--- src/rtl/fifo_write_arbiter.sv ---
// Round-robin burst arbiter sharing one async-FIFO write port among NUM_REQ
// producers; tags each word with its source ID and never writes while full.
module fifo_write_arbiter #(
  parameter int unsigned NUM_REQ    = 4,
  parameter int unsigned DATA_WIDTH = 8,
  parameter int unsigned ID_WIDTH   = 2,
  parameter int unsigned MAX_BURST  = 4
) (
  input  logic                           write_clk,
  input  logic                           write_rst,
  input  logic [NUM_REQ-1:0]             req_valid,
  input  logic [NUM_REQ*DATA_WIDTH-1:0]  req_data,
  input  logic [NUM_REQ-1:0]             req_last,
  output logic [NUM_REQ-1:0]             req_ready,
  input  logic                           fifo_full,
  output logic                           fifo_write_enable,
  output logic [ID_WIDTH+DATA_WIDTH-1:0] fifo_write_data,
  output logic [ID_WIDTH-1:0]            grant_id,
  output logic                           busy
);

  localparam int unsigned ID_SPAN = 1 << ID_WIDTH;
  localparam int unsigned CNT_W   = $clog2(MAX_BURST) + 1;
  localparam logic [CNT_W-1:0]    BEAT_LAST = CNT_W'(MAX_BURST - 1);
  localparam logic [ID_WIDTH-1:0] LAST_INIT = ID_WIDTH'(NUM_REQ - 1);

  typedef enum logic {IDLE = 1'b0, BURST = 1'b1} state_e;

  state_e                state_q, state_d;
  logic [ID_WIDTH-1:0]   grant_id_q, grant_id_d;
  logic [ID_WIDTH-1:0]   last_grant_q, last_grant_d;
  logic [CNT_W-1:0]      beat_cnt_q, beat_cnt_d;

  logic                  xfer_c;
  logic [ID_SPAN-1:0]    ready_ext;
  logic                  win_found;
  logic [ID_WIDTH-1:0]   win_id;
  int unsigned           cand;

  // Requester vectors widened to the full ID space so grant_id indexes them directly
  logic [ID_SPAN-1:0]    valid_ext;
  logic [ID_SPAN-1:0]    last_ext;
  logic [DATA_WIDTH-1:0] data_arr [ID_SPAN];

  assign valid_ext = ID_SPAN'(req_valid);
  assign last_ext  = ID_SPAN'(req_last);

  for (genvar g = 0; g < ID_SPAN; g++) begin : g_data
    if (g < NUM_REQ) begin : g_real
      assign data_arr[g] = req_data[g*DATA_WIDTH +: DATA_WIDTH];
    end else begin : g_pad
      assign data_arr[g] = '0;
    end
  end

  // State register; reset gives requester 0 first priority
  always_ff @(posedge write_clk or negedge write_rst) begin
    if (!write_rst) begin
      state_q      <= IDLE;
      grant_id_q   <= '0;
      last_grant_q <= LAST_INIT;
      beat_cnt_q   <= '0;
    end else begin
      state_q      <= state_d;
      grant_id_q   <= grant_id_d;
      last_grant_q <= last_grant_d;
      beat_cnt_q   <= beat_cnt_d;
    end
  end

  // Next state: round-robin scan in IDLE, locked burst with beat limit in BURST
  always_comb begin
    state_d      = state_q;
    grant_id_d   = grant_id_q;
    last_grant_d = last_grant_q;
    beat_cnt_d   = beat_cnt_q;
    win_found    = 1'b0;
    win_id       = '0;
    cand         = '0;
    for (int unsigned k = 1; k <= NUM_REQ; k++) begin
      cand = 32'(last_grant_q) + k;
      if (cand >= NUM_REQ) cand = cand - NUM_REQ;
      if (!win_found && valid_ext[ID_WIDTH'(cand)]) begin
        win_found = 1'b1;
        win_id    = ID_WIDTH'(cand);
      end
    end
    if (state_q == IDLE) begin
      if (win_found) begin
        grant_id_d = win_id;
        beat_cnt_d = '0;
        state_d    = BURST;
      end
    end else if (xfer_c) begin
      if (last_ext[grant_id_q] || (beat_cnt_q == BEAT_LAST)) begin
        state_d      = IDLE;
        last_grant_d = grant_id_q;
      end else begin
        beat_cnt_d = beat_cnt_q + CNT_W'(1);
      end
    end
  end

  // Outputs: same-cycle write path so fifo_full gates the strobe immediately
  always_comb begin
    xfer_c            = 1'b0;
    ready_ext         = '0;
    fifo_write_enable = 1'b0;
    busy              = 1'b0;
    fifo_write_data   = {grant_id_q, data_arr[grant_id_q]};
    if (state_q == BURST) begin
      busy              = 1'b1;
      xfer_c            = valid_ext[grant_id_q] & ~fifo_full;
      fifo_write_enable = xfer_c;
      ready_ext         = ID_SPAN'(xfer_c) << grant_id_q;
    end
    req_ready = ready_ext[NUM_REQ-1:0];
  end

  assign grant_id = grant_id_q;

endmodule
--- config.mk ---
export PLATFORM = ihp-sg13g2
export DESIGN_NAME = fifo_write_arbiter
export DESIGN_NICKNAME = d
export VERILOG_FILES = /design/src/rtl/fifo_write_arbiter.sv
export SDC_FILE = /design/constraint.sdc
export NUM_CORES = 1
export LEC_CHECK = 0
export BUFFER_PORTS_ARGS = -buffer_cell sg13g2_buf_1
export CORE_AREA = 24 24 87 90
export DETAILED_ROUTE_END_ITERATION = 8
export DIE_AREA = 0 0 111 114
export PLACE_DENSITY = 0.7
export SYNTH_ARGS = -nofsm -noshare
export SYNTH_HDL_FRONTEND = slang
export SYNTH_SLANG_ARGS = --single-unit
--- constraint.sdc ---
create_clock -name write_clk -period 1.6 [get_ports write_clk]
set_clock_uncertainty 0.2 [all_clocks]
set_input_delay 0.4 -clock write_clk [delete_from_list [all_inputs] [get_ports write_clk]]
set_output_delay 0.4 -clock write_clk [all_outputs]
set_load 0.1 [all_outputs]
==> impl_results.rst, run 1 <==
.. list-table::
   :header-rows: 1

   * - Metric
     - Value
   * - Status
     - complete, no violations
   * - Cell internal pwr
     - 1.088 mW
   * - Detailed placer's ending HPWL
     - 3.930 mm
   * - Wl on Metal2
     - 2.529 mm
   * - Synth Cell Area
     - 1306 um2
   * - Clock root buffer
     - sg13g2_buf_2
   * - Sum of internal, switching and leakage power
     - 2.147 mW
   * - Clock-pin slew on the worst setup and hold paths
     - 0.05 ns
   * - Portion of total power attributed to combinational logic
     - 0.747
   * - Fin. Hold Viols
     - 0
   * - Top library cells by usage in the layout, fill and taps aside
     - 52 x sg13g2_buf_1, 15 x sg13g2_buf_8, 12 x sg13g2_buf_2
   * - Count of hold buffers inserted by post-cts repair
     - 0
   * - Share of final-layout standard cells stronger than drive strength 1
     - 0.2671
   * - Total CTS buffers
     - 3
   * - Via count of the first global-routing pass
     - 814
   * - Buffer levels on the longest clock path
     - 2
   * - Measured slew at the worst slew-check pin
     - 0.2184 ns
   * - Startpoint of the lowest-slack register-to-register path
     - grant_id[1]
   * - Drt pass-1 iters
     - 4
   * - Placement-stage cell area
     - 2021 um2
   * - Standard cell with the maximum stage delay on the critical path
     - sg13g2_buf_8
   * - Launching instance or port of the critical path
     - req_valid[1]
   * - Utilization after layout
     - 0.5577
   * - # DRC
     - 0
   * - Register bit total from synthesis
     - 8
   * - Critical path capture point type
     - output pin
   * - Unrepaired setup endpoints after global routing
     - true
   * - Die W
     - 111 um
   * - Type of the worst setup path
     - in2out
   * - Count of unique library cells instantiated by Yosys
     - 25
   * - Min-Delay Path Class
     - reg2reg
   * - Maxcap violations
     - 0
   * - CP cell instances
     - buf_1, mux2_1, nand3_1, buf_8, nor2_2, buf_8
   * - Metal4 WL
     - 32 um
   * - Number of nets at the end of the flow
     - 190
   * - Leading area contributor after synthesis
     - sg13g2_dfrbpq_1
   * - Routed vias
     - 761
   * - Crit path largest cell delay
     - 0.12 ns
   * - Pwr Density
     - 1012 nW/um2
   * - Buffers on Ports
     - 60
   * - Warnings from Yosys
     - 1
   * - Number of nets produced by synthesis
     - 114
   * - Peak Freq
     - 0.6431 GHz
   * - Peak supply drop
     - 3.430 mV
   * - Worst hold path startpoint
     - beat_cnt_q[2]
   * - Wire length of the first global-routing pass
     - 6.465 mm
   * - Most common library cell in the layout ignoring fill and taps
     - sg13g2_buf_1
   * - CTS tree
     - built
   * - Critical path peak fanout
     - 5
   * - Total of endpoints with negative setup slack in the final report
     - 0
   * - Non-Filler Cell Area, Final
     - 2121 um2
   * - Reported leakage power
     - 122.9 nW
   * - Routed via count divided by cell count
     - 5.212
   * - Leading cell types by total area after synthesis
     - sg13g2_dfrbpq_1 30%, sg13g2_mux4_1 26%, sg13g2_mux2_1 9.7%
   * - Arrival time at the worst endpoint
     - 0.96 ns
   * - Antenna-violating nets left
     - 0
   * - Number of antenna violations at the first check in global routing
     - 0
   * - Mean area per synthesized cell
     - 18.40 um2
   * - Die Y-Extent
     - 114 um
   * - Die outline area
     - 12650 um2
   * - Iteration-0 DRC Markers
     - 45
   * - Period minus WS final
     - 1.555 ns
   * - Cell Rows
     - 16
   * - Residual overflow from global routing
     - 0
   * - Share of total power consumed by net switching
     - 0.4932
   * - Max-fanout violation count
     - 0
   * - Worst path required time
     - 1.00 ns
   * - Sinks on Clock Net
     - 8
   * - Top layer in use
     - Metal4
   * - Final-layout setup total negative slack
     - 0 ns
   * - WL Metal3
     - 1.914 mm
   * - Number of tap cells added at floorplan
     - 0
   * - Area share of the leading cell type in the synthesized netlist
     - 0.3000
   * - Core Box Area
     - 3803 um2
   * - Clock network latency to the later pin of the worst-skew pair
     - 0.15 ns
   * - Syn Inst Count
     - 71
   * - Global-route usage over all layers
     - 0.04807
   * - RD Place Congestion
     - 0.6141
   * - Power share of the clock group
     - 0.040
   * - Initial standard-cell utilization of the core
     - 0.3435
   * - Layout-stage area growth over the synthesis result
     - 62.36%
   * - Slew HR
     - 0.9129
   * - Wirelength per Cell
     - 30.66 um
   * - I/O pins
     - 61
   * - Period utilization
     - 0.9719
   * - Inserted Diodes
     - 0
   * - Type of element launching the critical path
     - input port
   * - Routed wire length
     - 4.476 mm
   * - Sequential element share of the synthesized area
     - 0.3000
   * - Critical Path Most Common Cell
     - sg13g2_buf_8
   * - Number of pins with negative max-slew slack in the final report
     - 0
   * - Net Switching
     - 1.059 mW
   * - Largest net degree at the start of global routing
     - 9
   * - Part of the total power dissipated in sequential elements
     - 0.213
   * - Max H-tree Level
     - 1
[final timing paths]
check / endpoint / slack (ns) / cells after the start
max: req_ready[1] / 0.04 / 6
min reg2reg: beat_cnt_q[2] / 0.09 / 1
max reg2reg: beat_cnt_q[1] / 0.16 / 7
min in group asynchronous: grant_id[1] / 0.39 / 1
max in group asynchronous: last_grant_q[0] / 0.79 / 1
min: beat_cnt_q[2] / 0.09 / 1
[area by class of cell]
class / instances / area [um2]
clock buffers: 4 / 34.47
repair buffers: 76 / 820.1
multi-input cells: 53 / 841.9
inverters: 5 / 27.22
fillers: 217 / 1682
flip-flops and latches: 8 / 397.4
[per-stage QoR]
stage | instances | setup slack [ns] | hold slack (ns)
after CTS | 139 | 0.01235 | 0.08832
after detailed placement | 135 | 0.04113 | 0.07379
after global routing | 146 | -0.003124 | 0.1108
after global placement | 135 | 0.04235 | 0.06313
final | 146 | 0.04493 | 0.08607
after floorplan | 71 | -0.1778 | 0.05211
[Yosys cell counts]
master and instances:
sg13g2_a21o_1 2, sg13g2_a221oi_1 1, sg13g2_mux4_1 9, sg13g2_buf_8 1, sg13g2_nand2_1 3, sg13g2_buf_4 1
sg13g2_a21oi_1 3, sg13g2_nor3_1 2, sg13g2_and2_2 1, sg13g2_nand2_2 1, sg13g2_or3_1 1, sg13g2_dfrbpq_1 8
sg13g2_and3_1 1, sg13g2_o21ai_1 3, sg13g2_nand3b_1 1, sg13g2_nand3_1 2, sg13g2_nor2b_1 3, sg13g2_nand2b_1 2
sg13g2_inv_1 5, sg13g2_nor2_1 7, sg13g2_buf_1 3, sg13g2_and2_1 1, sg13g2_a22oi_1 1, sg13g2_a21oi_2 2
sg13g2_mux2_1 7
[state kept, by name (all words and copies together), names as in the netlist]
register      flops
beat_cnt_q        3
grant_id          2
last_grant_q      2
state_q           1
[critical path, delay by kind of cell]
family	cells	cell delay [ns]
multiplexers	1	0.09
AND/OR/NAND/NOR	2	0.17
buffers and inverters	3	0.29
[power by group through the flow]
stage / sequential (mW) / clock (mW) / combinational (mW)
final: 0.457 / 0.0860 / 1.60
after global routing: 0.466 / 0.0977 / 1.67
after CTS: 0.466 / 0.0881 / 1.56
after detailed placement: 0.470 / 0 / 1.55
after global placement: 0.462 / 0 / 1.54
after floorplan: 0.543 / 0 / 1.05
[routing by layer]
layer,vias up,track usage
Metal3,6,0.07190
Metal5,-,0
Metal2,326,0.1280
Metal4,0,0
Metal1,429,-
[cells by family after synthesis]
group	synth area share
DFF	0.3000
buffers and inverters	0.06667
AOI/OAI and AO/OA	0.1028
and+or+nand+nor	0.1708
muxes	0.3597
[repair_timing]
item	4_1_cts	5_1_grt
resized for setup	0	4
setup buffers	0	7
setup endpoints to repair	0	12
No activity file was read; power rests on OpenSTA's default activity.
==> inputs of run 2 (changes only) <==
- MAX_ROUTING_LAYER: unset -> Metal4
- PLACE_DENSITY: 0.7 -> 0.66
- RECOVER_POWER: unset -> 50
==> run 2 against run 1 <==
Net effect:
- count of clock-buffer cells in the layout stayed put
- total power is 1.6% lower
- sequential share of layout area is 0.39 points higher
- flip-flop and latch count stayed put
- non-clock buffer count is 5 lower
- routed wire length is 4.8% lower
- clock power is 2.9% higher
- sequential power hardly changed
- combinational power hardly changed
- design area is 2.1% lower
- first-iteration DRC count is 2.2% lower
- die area stayed put
- critical endpoint is now req_ready[3]
- largest cell class unchanged
==> impl_results.rst, run 2 (synthesis results as in run 1) <==
.. list-table::
   :header-rows: 1

   * - Metric
     - Value
   * - CP cell instances
     - buf_1, mux2_1, nand3_1, buf_4, nor2_2, buf_8
   * - Cell Rows
     - 16
   * - Buffer levels on the longest clock path
     - 2
   * - Power share of the clock group
     - 0.042
   * - Initial standard-cell utilization of the core
     - 0.3435
   * - Worst Hold Margin
     - 0.07931 ns
   * - Number of pins with negative max-slew slack in the final report
     - 0
   * - CTS tree
     - built
   * - # DRC
     - 0
   * - Number of tap cells added at floorplan
     - 0
   * - Total of endpoints with negative setup slack in the final report
     - 0
   * - Type of element launching the critical path
     - input port
   * - Core Box Area
     - 3803 um2
   * - Crit path setup slack, layout
     - 0.05125 ns
   * - I/O pins
     - 61
   * - Residual overflow from global routing
     - 0
   * - Share of final-layout standard cells stronger than drive strength 1
     - 0.2624
   * - Worst path required time
     - 1.00 ns
   * - Number of flip-flops under the largest register name
     - 3
   * - Top library cells by usage in the layout, fill and taps aside
     - 49 x sg13g2_buf_1, 14 x sg13g2_buf_8, 9 x sg13g2_mux4_1, 9 x sg13g2_buf_2, 7 x sg13g2_mux2_1
   * - Register ranked first by flip-flop count
     - beat_cnt_q
   * - Slew HR
     - 0.9101
   * - Total CTS buffers
     - 3
   * - Net Switching
     - 1.042 mW
   * - Critical path peak fanout
     - 5
   * - Fin. Hold Viols
     - 0
   * - Iteration-0 DRC Markers
     - 44
   * - Buffers on Ports
     - 60
   * - Number of nets at the end of the flow
     - 185
   * - Portion of total power attributed to combinational logic
     - 0.741
   * - Cell internal pwr
     - 1.071 mW
   * - Die W
     - 111 um
   * - Wire length of the first global-routing pass
     - 6.573 mm
   * - Max H-tree Level
     - 1
   * - Count of hold buffers inserted by post-cts repair
     - 0
   * - Final-layout setup total negative slack
     - 0 ns
   * - Crit path largest cell delay
     - 0.12 ns
   * - Peak Freq
     - 0.6457 GHz
   * - Die Y-Extent
     - 114 um
   * - Type of the worst setup path
     - in2out
   * - Family with the most delay on the worst path
     - buffers and inverters
   * - Inserted Diodes
     - 0
   * - Clock-pin slew on the worst setup and hold paths
     - 0.05 ns
   * - Via count of the first global-routing pass
     - 850
   * - RD Place Congestion
     - 0.7865
   * - Critical path capture point type
     - output pin
   * - Status
     - complete, no violations
   * - Min-Delay Path Class
     - reg2reg
   * - Global-route usage over all layers
     - 0.06789
   * - Most common library cell in the layout ignoring fill and taps
     - sg13g2_buf_1
   * - Detailed placer's ending HPWL
     - 3.790 mm
   * - Sinks on Clock Net
     - 8
   * - Sum of internal, switching and leakage power
     - 2.113 mW
   * - Period utilization
     - 0.9680
   * - Die outline area
     - 12650 um2
   * - Share of total power consumed by net switching
     - 0.4932
   * - Pwr Density
     - 1017 nW/um2
   * - Sum of buffers and inverters on the critical path
     - 3
   * - Clock network latency to the later pin of the worst-skew pair
     - 0.15 ns
   * - Layout-stage area growth over the synthesis result
     - 59.03%
   * - Routed via count divided by cell count
     - 5.567
   * - Drt pass-1 iters
     - 3
   * - Max-fanout violation count
     - 0
   * - Peak supply drop
     - 5.318 mV
   * - Clock root buffer
     - sg13g2_buf_2
   * - Standard cell with the maximum stage delay on the critical path
     - sg13g2_buf_8
   * - Number of antenna violations at the first check in global routing
     - 0
   * - Placement-stage worst setup slack
     - 0.04889 ns
   * - Measured slew at the worst slew-check pin
     - 0.2254 ns
   * - Arrival time at the worst endpoint
     - 0.95 ns
   * - Maxcap violations
     - 0
   * - Wirelength per Cell
     - 30.21 um
   * - Antenna-violating nets left
     - 0
   * - Part of the total power dissipated in sequential elements
     - 0.217
   * - Routed vias
     - 785
   * - Routed wire length
     - 4.259 mm
   * - Period minus WS final
     - 1.549 ns
   * - Largest net degree at the start of global routing
     - 9
   * - Reported leakage power
     - 126.0 nW
run 2: changes by cell type in the layout (fill, tap and decap cells not counted), sizes merged:
cell | previous run | this run
buf | 80 | 75
run 2: worst paths after layout:
kind | slack, ns | startpoint | depth (start not counted) | to
max | 0.05 | req_valid[3] | 6 | req_ready[3]
min | 0.08 | beat_cnt_q[2] | 1 | beat_cnt_q[2]
max reg2reg | 0.31 | grant_id[1] | 5 | beat_cnt_q[1]
min reg2reg | 0.08 | beat_cnt_q[2] | 1 | beat_cnt_q[2]
max in group asynchronous | 0.78 | write_rst | 1 | last_grant_q[1]
min in group asynchronous | 0.40 | write_rst | 1 | grant_id[1]
run 2: repair_timing:
action                     CTS  global route
hold endpoints to repair     0             0
setup buffers                0             2
resized for setup            0             3
setup endpoints to repair    0             9
run 2: power groups by stage:
stage | Clock, mW | Sequential, mW | Combinational (mW)
final | 0.0885 | 0.458 | 1.57
after global placement | 0 | 0.454 | 1.55
after detailed placement | 0 | 0.462 | 1.56
after global routing | 0.0976 | 0.471 | 1.64
after floorplan | 0 | 0.543 | 1.05
after CTS | 0.0900 | 0.458 | 1.56
run 2: routing by layer:
layer	GRT usage	wire (um)	up-vias
Metal4	0	5	0
Metal1	-	-	418
Metal3	0.07587	1941	4
Metal5	-	0	-
Metal2	0.1250	2312	363
run 2: layout make-up:
| type | count | area (um2) |
|---|---|---|
| inverter | 5 | 27.22 |
| sequential | 8 | 397.4 |
| fill | 213 | 1725 |
| clock buffer | 4 | 34.47 |
| multi-input combinational | 53 | 841.9 |
| timing repair buffer | 71 | 776.6 |
run 2: stage by stage:
stage          utilization  instances  instance area (um2)
4_1_cts             0.5391        139                 2050
3_3_place_gp        0.5301        135                 2016
3_5_place_dp        0.5301        135                 2016
5_1_grt             0.5463        141                 2077
2_1_floorplan            -         71                 1335
6_report            0.5463        141                 2077
==> inputs of run 3 (changes only) <==
- SETUP_SLACK_MARGIN: unset -> 0.5
==> run 3 against run 2 <==
Net effect:
- routed wire length up 32%
- largest cell class is now buffers
- highest routed layer unchanged
- die area is the same
- sequential power fell by 2%
- final cell count rose by 16%
- design area up 32%
==> impl_results.rst, run 3 (synthesis results as in run 1) <==
.. list-table::
   :header-rows: 1

   * - Metric
     - Value
   * - Type of element launching the critical path
     - input port
   * - Count of cells along the worst hold path
     - 1
   * - Part of the total power dissipated in sequential elements
     - 0.169
   * - Number of tap cells added at floorplan
     - 0
   * - WL Metal3
     - 2.112 mm
   * - Reg2Reg Setup Slack
     - 0.11 ns
   * - Initial standard-cell utilization of the core
     - 0.3435
   * - Min-Delay Path Class
     - reg2reg
   * - Measured slew at the worst slew-check pin
     - 0.2667 ns
   * - Number of flip-flops under the largest register name
     - 3
   * - GRT Max-Usage Layer
     - Metal2
   * - Clock root buffer
     - sg13g2_buf_2
   * - Wire length of the first global-routing pass
     - 7.351 mm
   * - Register ranked first by flip-flop count
     - beat_cnt_q
   * - Critical path capture point type
     - output pin
   * - Cell internal pwr
     - 1.501 mW
   * - Cell Rows
     - 16
   * - Type of the worst setup path
     - in2out
   * - Die W
     - 111 um
   * - Inserted Diodes
     - 0
   * - CTS tree
     - built
   * - Total of endpoints with negative setup slack in the final report
     - 0
   * - Number of pins with negative max-slew slack in the final report
     - 0
   * - Grt Metal4 use
     - 0
   * - Drt pass-1 iters
     - 4
   * - Routed vias
     - 954
   * - Wl on Metal2
     - 3.311 mm
   * - Buffers on Ports
     - 60
   * - Die outline area
     - 12650 um2
   * - Slew HR
     - 0.8936
   * - Antenna-violating nets left
     - 0
   * - Iteration-0 DRC Markers
     - 54
   * - Top library cells by usage in the layout, fill and taps aside
     - 55 x sg13g2_buf_1, 24 x sg13g2_buf_8, 9 x sg13g2_mux4_1, 9 x sg13g2_buf_2, 9 x sg13g2_buf_16
   * - Max H-tree Level
     - 1
   * - Critical path peak fanout
     - 4
   * - Residual overflow from global routing
     - 0
   * - Number of antenna violations at the first check in global routing
     - 0
   * - RD Place Congestion
     - 0.7855
   * - Clock network latency to the later pin of the worst-skew pair
     - 0.16 ns
   * - # DRC
     - 0
   * - Critical Path Most Common Cell
     - sg13g2_buf_8
   * - Unrepaired setup endpoints after global routing
     - true
   * - Wirelength per Cell
     - 34.42 um
   * - Metal4 WL
     - 188 um
   * - Family with the most delay on the worst path
     - buffers and inverters
   * - Routed via count divided by cell count
     - 5.853
   * - I/O pins
     - 61
   * - Arrival time at the worst endpoint
     - 0.97 ns
   * - Worst reg2reg path endpoint
     - beat_cnt_q[1]
   * - Peak supply drop
     - 4.286 mV
   * - Startpoint of the lowest-slack register-to-register path
     - grant_id[1]
   * - Utilization after layout
     - 0.7209
   * - Clock-pin slew on the worst setup and hold paths
     - 0.06 ns
   * - Most common library cell in the layout ignoring fill and taps
     - sg13g2_buf_1
   * - Sinks on Clock Net
     - 8
   * - Die Y-Extent
     - 114 um
   * - Standard cell with the maximum stage delay on the critical path
     - sg13g2_nand3_1
   * - Sum of buffers and inverters on the critical path
     - 3
   * - Fin. Hold Viols
     - 0
   * - Share of total power consumed by net switching
     - 0.4377
   * - Layout-stage area growth over the synthesis result
     - 109.9%
   * - Worst path required time
     - 1.00 ns
   * - Power share of the clock group
     - 0.035
   * - Core Box Area
     - 3803 um2
   * - Period utilization
     - 0.9803
   * - Number of nets at the end of the flow
     - 207
   * - Detailed placer's ending HPWL
     - 3.828 mm
   * - Total CTS buffers
     - 3
   * - Reg2reg path depth
     - 8
   * - Peak Freq
     - 0.6376 GHz
   * - Status
     - complete, no violations
   * - Crit path largest cell delay
     - 0.12 ns
   * - GR Metal3 Demand/Resource
     - 0.07190
   * - Maxcap violations
     - 0
   * - Placement-stage worst setup slack
     - 0.009863 ns
   * - Net Switching
     - 1.168 mW
   * - Largest net degree at the start of global routing
     - 9
   * - Metal2 capacity usage during global routing
     - 0.1674
   * - Pwr Density
     - 973.5 nW/um2
   * - Period minus WS final
     - 1.568 ns
   * - Buffer levels on the longest clock path
     - 2
   * - Max-fanout violation count
     - 0
   * - Via count of the first global-routing pass
     - 871
   * - Portion of total power attributed to combinational logic
     - 0.797
   * - Global-route usage over all layers
     - 0.07892
   * - Worst hold path startpoint
     - beat_cnt_q[2]
   * - Worst Hold End
     - beat_cnt_q[2]
   * - Routed wire length
     - 5.611 mm
   * - Crit path setup slack, layout
     - 0.03152 ns
   * - Share of final-layout standard cells stronger than drive strength 1
     - 0.3558
   * - CP cell instances
     - buf_16, mux2_1, nand3_1, buf_8, nor2_2, buf_8
   * - Reported leakage power
     - 106.1 nW
## run 3: metal layers
layer / part of all wire / vias up
Metal1: - / 464
Metal5: 0 / -
Metal3: 0.38 / 36
Metal4: 0.034 / 0
Metal2: 0.59 / 454
## run 3: worst reg2reg max path: stages, from the launching register on
cell and delay (ns):
sg13g2_dfrbpq_2 0.23, sg13g2_buf_1 0.08, sg13g2_buf_2 0.08, sg13g2_buf_8 0.08, sg13g2_mux4_1 0.25, sg13g2_nand2b_2 0.14, sg13g2_a21oi_2 0.10, sg13g2_nor3_1 0.07
sg13g2_or3_1 0.16
## run 3: timing repair
| action | 4_1_cts | 5_1_grt |
|---|---|---|
| setup buffers | 17 | 7 |
| pin swaps | 5 | 7 |
| setup endpoints to repair | 26 | 26 |
| hold buffers | 0 | 0 |
| resized for setup | 28 | 27 |
## run 3: metrics by stage
step / power, mW / hold slack [ns] / setup TNS (ns) / std cells / cell area [um2]
finish: 2.669 / 0.1080 / 0 / 163 / 2742
global route: 2.754 / 0.1204 / -0.07521 / 163 / 2742
CTS: 2.414 / 0.08310 / 0 / 156 / 2439
detailed placement: 2.031 / 0.06934 / 0 / 135 / 2041
global placement: 2.018 / 0.06798 / 0 / 135 / 2041
floorplan: 1.592 / 0.05721 / -1.728 / 71 / 1337
## run 3: cell type report
type,count,area [um2]
clock buffers,4,34.47
fillers,146,1061
inverters,5,27.22
multi-input cells,53,861.8
flip-flops and latches,8,397.4
repair buffers,93,1421
## run 3: how the worst max path moves through the flow
stage / from / endpoint / slack, ns / depth (start not counted)
final: req_valid[0] / req_ready[2] / 0.03 / 6
after global routing: state_q / req_ready[3] / -0.03 / 5
after CTS: req_valid[0] / req_ready[2] / 0.01 / 6
after detailed placement: req_valid[2] / req_ready[0] / 0.01 / 6
after global placement: req_valid[0] / req_ready[0] / 0.03 / 6
after floorplan: grant_id[1] / req_ready[0] / -0.18 / 4
## run 3: power groups by stage
stage / sequential [mW] / combinational [mW] / clock (mW)
floorplan: 0.543 / 1.05 / 0
global placement: 0.456 / 1.56 / 0
detailed placement: 0.460 / 1.57 / 0
CTS: 0.449 / 1.88 / 0.0893
global route: 0.461 / 2.19 / 0.0998
finish: 0.450 / 2.13 / 0.0922
